<file path="src/rtl/hack_pkg.sv">
// hack_pkg: shared Hack CPU widths and fetch-unit state encodings.
//   HACK_ADDR_W / HACK_DATA_W : default PC and instruction widths
//   fetch_state_t             : instruction fetch FSM states (2 bits)
package hack_pkg;
  localparam int HACK_ADDR_W = 16;
  localparam int HACK_DATA_W = 16;

  typedef enum logic [1:0] {
    FS_IDLE     = 2'd0,
    FS_DEMAND   = 2'd1,
    FS_PREFETCH = 2'd2,
    FS_DRAIN    = 2'd3
  } fetch_state_t;
endpackage

</file>
<file path="src/rtl/instr_fetch_reg.sv">
// instr_fetch_reg: generic loadable register with async active-low clear.
//   clk, reset_n : clock, async clear to zero
//   load, d      : q <= d on a rising edge while load=1
//   q            : stored word
module instr_fetch_reg #(
  parameter int W = 16
) (
  input  logic         clk,
  input  logic         reset_n,
  input  logic         load,
  input  logic [W-1:0] d,
  output logic [W-1:0] q
);
  always_ff @(posedge clk or negedge reset_n) begin
    if (!reset_n)  q <= '0;
    else if (load) q <= d;
  end
endmodule

</file>
<file path="src/rtl/instr_fetch.sv">
// instr_fetch: Hack CPU instruction fetch with a two-entry tagged buffer
// (cur/nxt) and sequential prefetch over a req/ack memory port.
//   clk, reset_n          : clock, async active-low reset
//   pc_addr, fetch, flush : CPU side request / buffer invalidate pulse
//   instr, instr_valid    : word for pc_addr, combinational from buffer regs
//   mem_req, mem_addr     : registered memory request, address held until ack
//   mem_ack, mem_rdata    : one-cycle ack with data
module instr_fetch
  import hack_pkg::*;
#(
  parameter int ADDR_W      = HACK_ADDR_W,
  parameter int DATA_W      = HACK_DATA_W,
  parameter bit PREFETCH_EN = 1'b1
) (
  input  logic              clk,
  input  logic              reset_n,
  input  logic [ADDR_W-1:0] pc_addr,
  input  logic              fetch,
  input  logic              flush,
  output logic [DATA_W-1:0] instr,
  output logic              instr_valid,
  output logic              mem_req,
  output logic [ADDR_W-1:0] mem_addr,
  input  logic              mem_ack,
  input  logic [DATA_W-1:0] mem_rdata
);
  fetch_state_t      state, state_d;
  logic              mem_req_d;
  logic [ADDR_W-1:0] mem_addr_d;

  logic              cur_v, nxt_v;
  logic [ADDR_W-1:0] cur_tag, nxt_tag;
  logic [DATA_W-1:0] cur_data, nxt_data, cur_d;

  logic              hit_cur, hit_nxt, promote;
  logic              fill_cur, fill_nxt;
  logic              eff_cur_v, eff_nxt_v;
  logic [ADDR_W-1:0] eff_cur_tag, pf_tag;
  logic              pf_need;

  // Data words live in plain load-enabled registers; tags/valids below.
  assign cur_d = fill_cur ? mem_rdata : nxt_data;

  instr_fetch_reg #(.W(DATA_W)) u_cur_data (
    .clk(clk), .reset_n(reset_n), .load(fill_cur | promote), .d(cur_d), .q(cur_data)
  );
  instr_fetch_reg #(.W(DATA_W)) u_nxt_data (
    .clk(clk), .reset_n(reset_n), .load(fill_nxt), .d(mem_rdata), .q(nxt_data)
  );

  always_comb begin
    hit_cur     = cur_v && (cur_tag == pc_addr);
    hit_nxt     = nxt_v && (nxt_tag == pc_addr);
    instr_valid = hit_cur | hit_nxt;
    instr       = '0;
    if (hit_cur)      instr = cur_data;
    else if (hit_nxt) instr = nxt_data;
    promote     = fetch & hit_nxt & ~hit_cur;

    // Prefetch looks at the buffer as it will be after this edge's
    // promotion, so the next sequential word is requested in the same
    // cycle nxt is consumed (keeps zero-wait code at 1 instr / 2 cycles).
    eff_cur_v   = cur_v | promote;
    eff_cur_tag = promote ? nxt_tag : cur_tag;
    eff_nxt_v   = nxt_v & ~promote;
    pf_tag      = eff_cur_tag + ADDR_W'(1);
    pf_need     = PREFETCH_EN && eff_cur_v && !(eff_nxt_v && (nxt_tag == pf_tag));
  end

  always_ff @(posedge clk or negedge reset_n) begin
    if (!reset_n) begin
      state    <= FS_IDLE;
      mem_req  <= 1'b0;
      mem_addr <= '0;
    end else begin
      state    <= state_d;
      mem_req  <= mem_req_d;
      mem_addr <= mem_addr_d;
    end
  end

  // mem_addr doubles as req_tag: it is held for the whole transaction.
  always_comb begin
    state_d    = state;
    mem_req_d  = mem_req;
    mem_addr_d = mem_addr;
    fill_cur   = 1'b0;
    fill_nxt   = 1'b0;
    unique case (state)
      FS_IDLE: begin
        if (!flush) begin
          if (fetch && !instr_valid) begin
            state_d    = FS_DEMAND;
            mem_req_d  = 1'b1;
            mem_addr_d = pc_addr;
          end else if (pf_need) begin
            state_d    = FS_PREFETCH;
            mem_req_d  = 1'b1;
            mem_addr_d = pf_tag;
          end
        end
      end
      FS_DEMAND, FS_PREFETCH: begin
        if (mem_ack) begin
          state_d   = FS_IDLE;
          mem_req_d = 1'b0;
          fill_cur  = !flush && (state == FS_DEMAND);
          fill_nxt  = !flush && (state == FS_PREFETCH);
        end else if (flush) begin
          state_d = FS_DRAIN;
        end
      end
      FS_DRAIN: begin
        if (mem_ack) begin
          state_d   = FS_IDLE;
          mem_req_d = 1'b0;
        end
      end
      default: state_d = FS_IDLE;
    endcase
  end

  always_ff @(posedge clk or negedge reset_n) begin
    if (!reset_n) begin
      cur_v   <= 1'b0;
      nxt_v   <= 1'b0;
      cur_tag <= '0;
      nxt_tag <= '0;
    end else if (flush) begin
      cur_v <= 1'b0;
      nxt_v <= 1'b0;
    end else if (fill_cur) begin
      cur_tag <= mem_addr;
      cur_v   <= 1'b1;
      nxt_v   <= 1'b0;
    end else begin
      if (promote) begin
        cur_tag <= nxt_tag;
        cur_v   <= 1'b1;
      end
      // A prefetch fill landing on a promotion edge refills nxt.
      if (fill_nxt) begin
        nxt_tag <= mem_addr;
        nxt_v   <= 1'b1;
      end else if (promote) begin
        nxt_v <= 1'b0;
      end
    end
  end
endmodule

</file>
<file path="config.mk">
export PLATFORM = asap7
export DESIGN_NAME = instr_fetch
export DESIGN_NICKNAME = d
export VERILOG_FILES = /design/src/rtl/hack_pkg.sv /design/src/rtl/instr_fetch_reg.sv /design/src/rtl/instr_fetch.sv
export SDC_FILE = /design/constraint.sdc
export NUM_CORES = 1
export LEC_CHECK = 0
export BUFFER_PORTS_ARGS = -buffer_cell BUFx2_ASAP7_75t_R
export CAP_MARGIN = 20
export CORE_MARGIN = 2.5
export CORE_UTILIZATION = 35
export CORNER = BC
export CTS_CLUSTER_SIZE = 28
export DETAILED_ROUTE_END_ITERATION = 12
export GPL_ROUTABILITY_DRIVEN = 0
export GPL_TIMING_DRIVEN = 0
export PLACE_DENSITY_LB_ADDON = 0.05
export SLEW_MARGIN = 25
export SYNTH_ARGS = -nofsm -noshare
export SYNTH_HDL_FRONTEND = slang
export SYNTH_HIERARCHICAL = 1
export SYNTH_MINIMUM_KEEP_SIZE = 0
export SYNTH_SLANG_ARGS = --single-unit
</file>
<file path="constraint.sdc">
# times in ps, capacitances in fF
create_clock -name clk -period 720 [get_ports clk]
set_input_delay 108 -clock clk [delete_from_list [all_inputs] [get_ports clk]]
set_output_delay 108 -clock clk [all_outputs]
set_load 0.5 [all_outputs]
</file>
# Yosys cells after proc, flatten, opt, wreduce, memory -nomap -nowiden
# Index checks and enable logic that the tools add are counted.
word_totals:
  ff_bits: 85
  wordCells: 81
classes:
  addsub: 1
  n_eq_ne: 11
  muxes: 30
  bitwise: 10
  n_reduce_logical: 20
ops:
  columns: ["operator", "count"]
  rows:
  - ["16-bit 2-to-1 mux", 7]
  - ["16-bit equality test", 3]
  - ["16-bit by 1-bit adder with 16-bit output (second input constant)", 1]
  - ["1-bit 2-to-1 mux", 15]
  - ["2-bit 2-to-1 mux", 6]
  - ["3-bit AND reduction", 3]
  - ["1-bit logical AND", 7]
  - ["3-bit != test (second input constant)", 2]
  - ["2-bit case mux with 3 select lines", 1]
  - ["2-bit equality test (second input constant)", 2]
  - ["2-bit != test (second input constant)", 2]
  - ["1-bit inverter", 4]
  - ["4-bit AND reduction", 1]
  - ["4-bit nonzero test", 1]
  - ["1-bit AND", 3]
  - ["1-bit zero test", 3]
  - ["1-bit OR", 3]
  - ["3-bit nonzero test", 1]
  - ["3-bit OR reduction", 1]
  - ["2-bit by 1-bit equality test with 1-bit output (second input constant)", 1]
  - ["2-bit zero test", 1]
  - ["2-bit by 1-bit != test with 1-bit output (second input constant)", 1]
  - ["1-bit case mux with 2 select lines", 1]
  - ["2-bit nonzero test", 1]
  - ["2-bit OR reduction", 1]

# Depth between registers and ports, before layout
logic_depth:
  depth_word: 14
  depth_mapped: 16

# Cells and area by module
# The synthesis kept the hierarchy.
modules_own_cells:
  columns: ["mod", "instances", "cells_per_inst", "area_each_um2", "seq_area_each_um2"]
  rows:
  - ["instr_fetch", 1, 553, 71.909, 20.091]
  - ["instr_fetch_reg", 2, 68, 10.133, 6.065]

# Least setup slack after synthesis
# No wires, ideal clock.
synth_path:
  path_kind: "input-to-reg"
  from: "in pc_addr[4]"
  to: "reg mem_addr[11]"
  setup_time_ps: 15.2
  t_arrival_ps: 434.3
  path_slack_ps: 270.4
  path_stages: 14
  path_buffers: 2
  cell_sequence: "XNOR2x2 OR4x1 OR4x1 OR3x2 OR2x2 BUFx2 AO21x1 XOR2x2 XNOR2x2 AOI21x1 AND5x2 BUFx4f AOI211x1 AOI21x1"
synth_between:
  elab_chain_len: 12
  elab_cells_between_ends: 23
synth_lines:
  columns: ["element", "line", "rtl"]
  rows:
  - ["start, declared", "instr_fetch.sv:17", "input logic [ADDR_W-1:0] pc_addr,"]
  - ["16-bit equality test, on equally long branches", "instr_fetch.sv:53, instr_fetch.sv:52", null]
  - ["1-bit logical AND, on equally long branches", "instr_fetch.sv:53, instr_fetch.sv:52", null]
  - ["1-bit AND or 1-bit inverter (tied branches)", "instr_fetch.sv:58", "promote = fetch & hit_nxt & ~hit_cur;"]
  - ["1-bit AND", "instr_fetch.sv:58", null]
  - ["16-bit 2-to-1 mux", null, null]
  - ["16-bit by 1-bit adder with 16-bit output", "instr_fetch.sv:66", "pf_tag = eff_cur_tag + ADDR_W'(1);"]
  - ["16-bit equality test", "instr_fetch.sv:67", "pf_need = PREFETCH_EN && eff_cur_v && !(eff_nxt_v && (nxt_tag == pf_tag));"]
  - ["1-bit logical AND", "instr_fetch.sv:67", null]
  - ["1-bit zero test", "instr_fetch.sv:67", null]
  - ["1-bit logical AND", "instr_fetch.sv:67", null]
  - ["2-bit nonzero test (no source line)", null, null]
  - ["3-bit AND reduction (no source line)", null, null]
  - ["end signal, assigned", "instr_fetch.sv:78", "mem_addr <= mem_addr_d;"]
  - ["end, declared", "instr_fetch.sv:23", "output logic [ADDR_W-1:0] mem_addr,"]
# Several ways; a longest one is shown, not always the timed one. The select of a mux whose other input is x is not followed.
# A chain may end at the register's enable or synchronous reset.

# Worst setup path after layout
layout_path:
  from: "in pc_addr[13]"
  to: "out instr[6]"
layout_between:
  elab_chain_len: 4
  elab_cells_between_ends: 6
layout_lines:
  columns: ["element", "line", "rtl"]
  rows:
  - ["16-bit equality test", "instr_fetch.sv:53", "hit_nxt = nxt_v && (nxt_tag == pc_addr);"]
  - ["1-bit logical AND", "instr_fetch.sv:53", null]
  - ["16-bit 2-to-1 mux", "instr_fetch.sv:57", "else if (hit_nxt) instr = nxt_data;"]
  - ["16-bit 2-to-1 mux (*)", "instr_fetch.sv:56", "if (hit_cur) instr = cur_data;"]
  - ["end, declared", "instr_fetch.sv:20", "output logic [DATA_W-1:0] instr,"]
# Mark *: on every way between the ends. The rest lies on a longest branch, timed or not.

==> flow_summary_export.csv <==
group,metric,value,unit
route,ant_nets,0,
run_status,status,"finished clean",
route,vias_per_cell,7.37,
synth,post_synth_inst_count,689,
die,die-area,451,um^2
sta,hold_viol,0,
critical_path,worst_path_slowest_cell,"OR3x1_ASAP7_75t_R",
layout,filler_cell_count,1404,
global_routing,globalRoute.busiestLayer,"M2",
clocking,worst_setup_hold_path_clk_slew,23,ps
global_routing,groute.layer.m4.usage,2.18,%
global_routing,grt_total_usage,7.15,%
route,drc,0,
sta,finalSetupViolations,0,
synth,post_synth.cell_area_avg,0.134,um^2
die,rows,59,
synth,synthDistinctLibCells,40,
placed_design,placed_cells_incl_taps,961,
global_routing,globalRouteOverflowTotal,0,
critical_path,criticalPathCategory,"in -> out",
critical_path,cp-start-kind,"input port",
critical_path,cp_data_arrival_time,389,ps
global_routing,grt_pass1_vias,6335,
critical_path,critical-path-top-cell-by-count,"BUFx2_ASAP7_75t_R",
synth,synth_seq_area_share,35.0,%
synth,syn_area,92.2,um^2
sta,final-max-slew-violation-count,0,
die,die_height,21.2,um
synth,ys_ff_latch,85,
clocking,cts.repair_timing.setup_buffer_count,0,
die,coreArea,257,um^2
sta,rsz0062_at_grt,"no",
sta,upper_clock_frequency_limit,2.01,GHz
route,routed_wl,2760,um
clocking,htree_levels,3,
synth,synth.top_cells.by_area,"DFFASRHQNx1_ASAP7_75t_R (35%), AO21x1_ASAP7_75t_R (8.0%), XNOR2x2_ASAP7_75t_R (5.2%), NOR2x1_ASAP7_75t_R (4.3%), OA21x2_ASAP7_75t_R (3.8%)",
placed_design,io_buffer_count,70,
die,initial_core_util,35.8,%
sta,post-route-period-util,69.1,%
clocking,cts_tree,"built",
sta,setup-tns-final,0,ps
clocking,postCtsResizedCells,0,
layout,layout.cells.most_common_list,"BUFx2_ASAP7_75t_R (101), DFFASRHQNx1_ASAP7_75t_R (85), TIEHIx1_ASAP7_75t_R (85), AO21x1_ASAP7_75t_R (84), INVx1_ASAP7_75t_R (68)",
die,boundaryPins,71,
power,peakVddDrop,0.00232,V
sta,worst_pin_slew,110,ps
synth,synth_top_area_share,35.0,%
sta,slew_headroom,65.6,%
route,routed_wire_per_std_cell,2.83,um
layout,layout.cells.most_common,"BUFx2_ASAP7_75t_R",
sta,finClkSkew,5.10,ps
global_routing,grtUsagem3,13.2,%
placed_design,dpl.hpwl,2110,um
layout,layout-area-overhead-vs-synth,16.2,%
clocking,cts_hold_buf,0,
critical_path,worst-path-max-fanout,10,
power,power.static_leakage,59.4,nW
run,maxCapViolCount,0,
global_routing,grt_start_max_net_pins,43,
route,total_via_count_in_the_routed_design,7198,
clocking,cts.path.max_buffers,2,
power,report.power.total,1.13,mW
global_routing,grt_use_m2,17.1,%
layout,antenna-diode-count,0,
layout,ratio_of_cells_with_drive_above_1_in_the_final_layout,35.2,%
critical_path,crit_chain,"BUFx2 -> XNOR2x2 -> OR4x1 -> OR4x1 -> OR3x1 -> BUFx2 -> BUFx2 -> BUFx2 -> AND3x1 -> AO21x1 -> BUFx2",
critical_path,path_delay_family,"buffers and inverters",
critical_path,max_stage_delay,33,ps
sta,time_the_final_worst_path_needs_with_i_o_delays_and_setup,497,ps
route,violation_count_after_the_first_detailed_routing_iteration,152,
critical_path,timing.critical_path.required,612,ps
die,fp.dieW,21.2,um
layout,net_count_reported_at_finish,891,
power,powerDensity,10500,nW/um^2
synth,ys_warn_count,34,
global_routing,grt_first_pass_wirelength,3980,um
clocking,clk_latency,51,ps
synth,synth_area_leader_cell,"DFFASRHQNx1_ASAP7_75t_R",
clocking,clock_tree.root_cell,"BUFx4_ASAP7_75t_R",
clocking,cts_inserted_buffers,9,
route,drt-pass1-iter-count,6,
clocking,numClockSinks,85,
min_path,hold_class,"reg -> reg",
critical_path,path_buf_inv,5,
critical_path,worstSetupEndpointType,"output port",
layout,layoutNonFillerInstCount,977,
==> state kept, by name (all words and copies together) (netlist names) <==
signal and flops:
cur_tag 16, cur_v 1, mem_addr 16, mem_req 1, nxt_tag 16, nxt_v 1, state 2, u_cur_data/q 16
u_nxt_data/q 16
==> power breakdown <==
group          total, mW  switching, mW  internal (mW)  leakage [nW]
clock network      0.119         0.0755         0.0437          1.36
registers          0.391         0.0896          0.301          10.2
logic              0.615          0.277          0.338          47.8
total               1.13          0.442          0.684          59.4
==> through the flow <==
stage	hold slack, ps	area, um^2	util [%]	worst slack, ps
CTS	40.0	107	41.6	227
global placement	39.3	104	40.6	207
floorplan	38.1	95.8	-	270
detailed placement	39.6	105	40.8	206
finish	39.9	107	41.6	223
global route	40.8	107	41.6	216
==> path summary, 6_finish.rpt <==
check	start	to	slack, ps	depth (start not counted)
max in group asynchronous	reset_n	state[1]$_DFFE_PN0P_	611	2
min reg2reg	mem_addr[11]$_DFFE_PN0P_	mem_addr[11]$_DFFE_PN0P_	40	1
max	pc_addr[13]	instr[6]	223	11
max reg2reg	nxt_tag[4]$_DFFE_PN0P_	mem_addr[6]$_DFFE_PN0P_	256	14
min in group asynchronous	reset_n	mem_addr[13]$_DFFE_PN0P_	51	1
min	mem_addr[11]$_DFFE_PN0P_	mem_addr[11]$_DFFE_PN0P_	40	1
==> cell families after synthesis <==
logic type	count (synthesis)	synth area share, %
AOI/OAI and AO/OA	231	27.7
xor gates and xnor gates	48	8.43
DFF	85	35.0
other	3	0.142
buffers and inverters	119	8.26
and+or+nand+nor	203	20.5
==> layout make-up <==
class	count	area, um^2	share of cell area, %
clock inverters	6	1.02	0.953
clock buffers	10	1.09	1.02
plain buffers	51	4.64	4.33
multi-input cells	482	52.2	48.8
flip-flops and latches	85	32.2	30.1
tie cells	85	3.72	3.47
repair buffers	72	5.76	5.38
inverters	68	2.97	2.78
well taps	118	3.44	3.21
==> Yosys cell counts, drive strengths merged <==
| master | instances |
|---|---|
| AO21 | 104 |
| DFFASRHQN | 85 |
| INV | 68 |
| BUF | 51 |
| NOR2 | 46 |
| NAND2 | 36 |
| XNOR2 | 35 |
| OA21 | 34 |
| AND3 | 32 |
| AND2 | 28 |
| AOI21 | 28 |
| OR3 | 21 |
| AOI211 | 17 |
| XOR2 | 13 |
| OA211 | 12 |
| OR2 | 12 |
| OR4 | 12 |
| OAI22 | 11 |
| OA22 | 7 |
| OAI21 | 7 |
| AND4 | 6 |
| OR5 | 4 |
| AO221 | 3 |
| AO32 | 3 |
| NOR3 | 3 |
| TIEHI | 3 |
| AND5 | 2 |
| AOI22 | 2 |
| AO22 | 1 |
| NAND3 | 1 |
| OA31 | 1 |
| OA33 | 1 |
==> metal layers <==
layer,up-vias,routed length (um)
M7,-,0
M6,0,0
M5,2,126
M4,74,237
M3,411,1240
M2,4118,1160
M1,2593,-
Power figures use the tool's default switching activity.
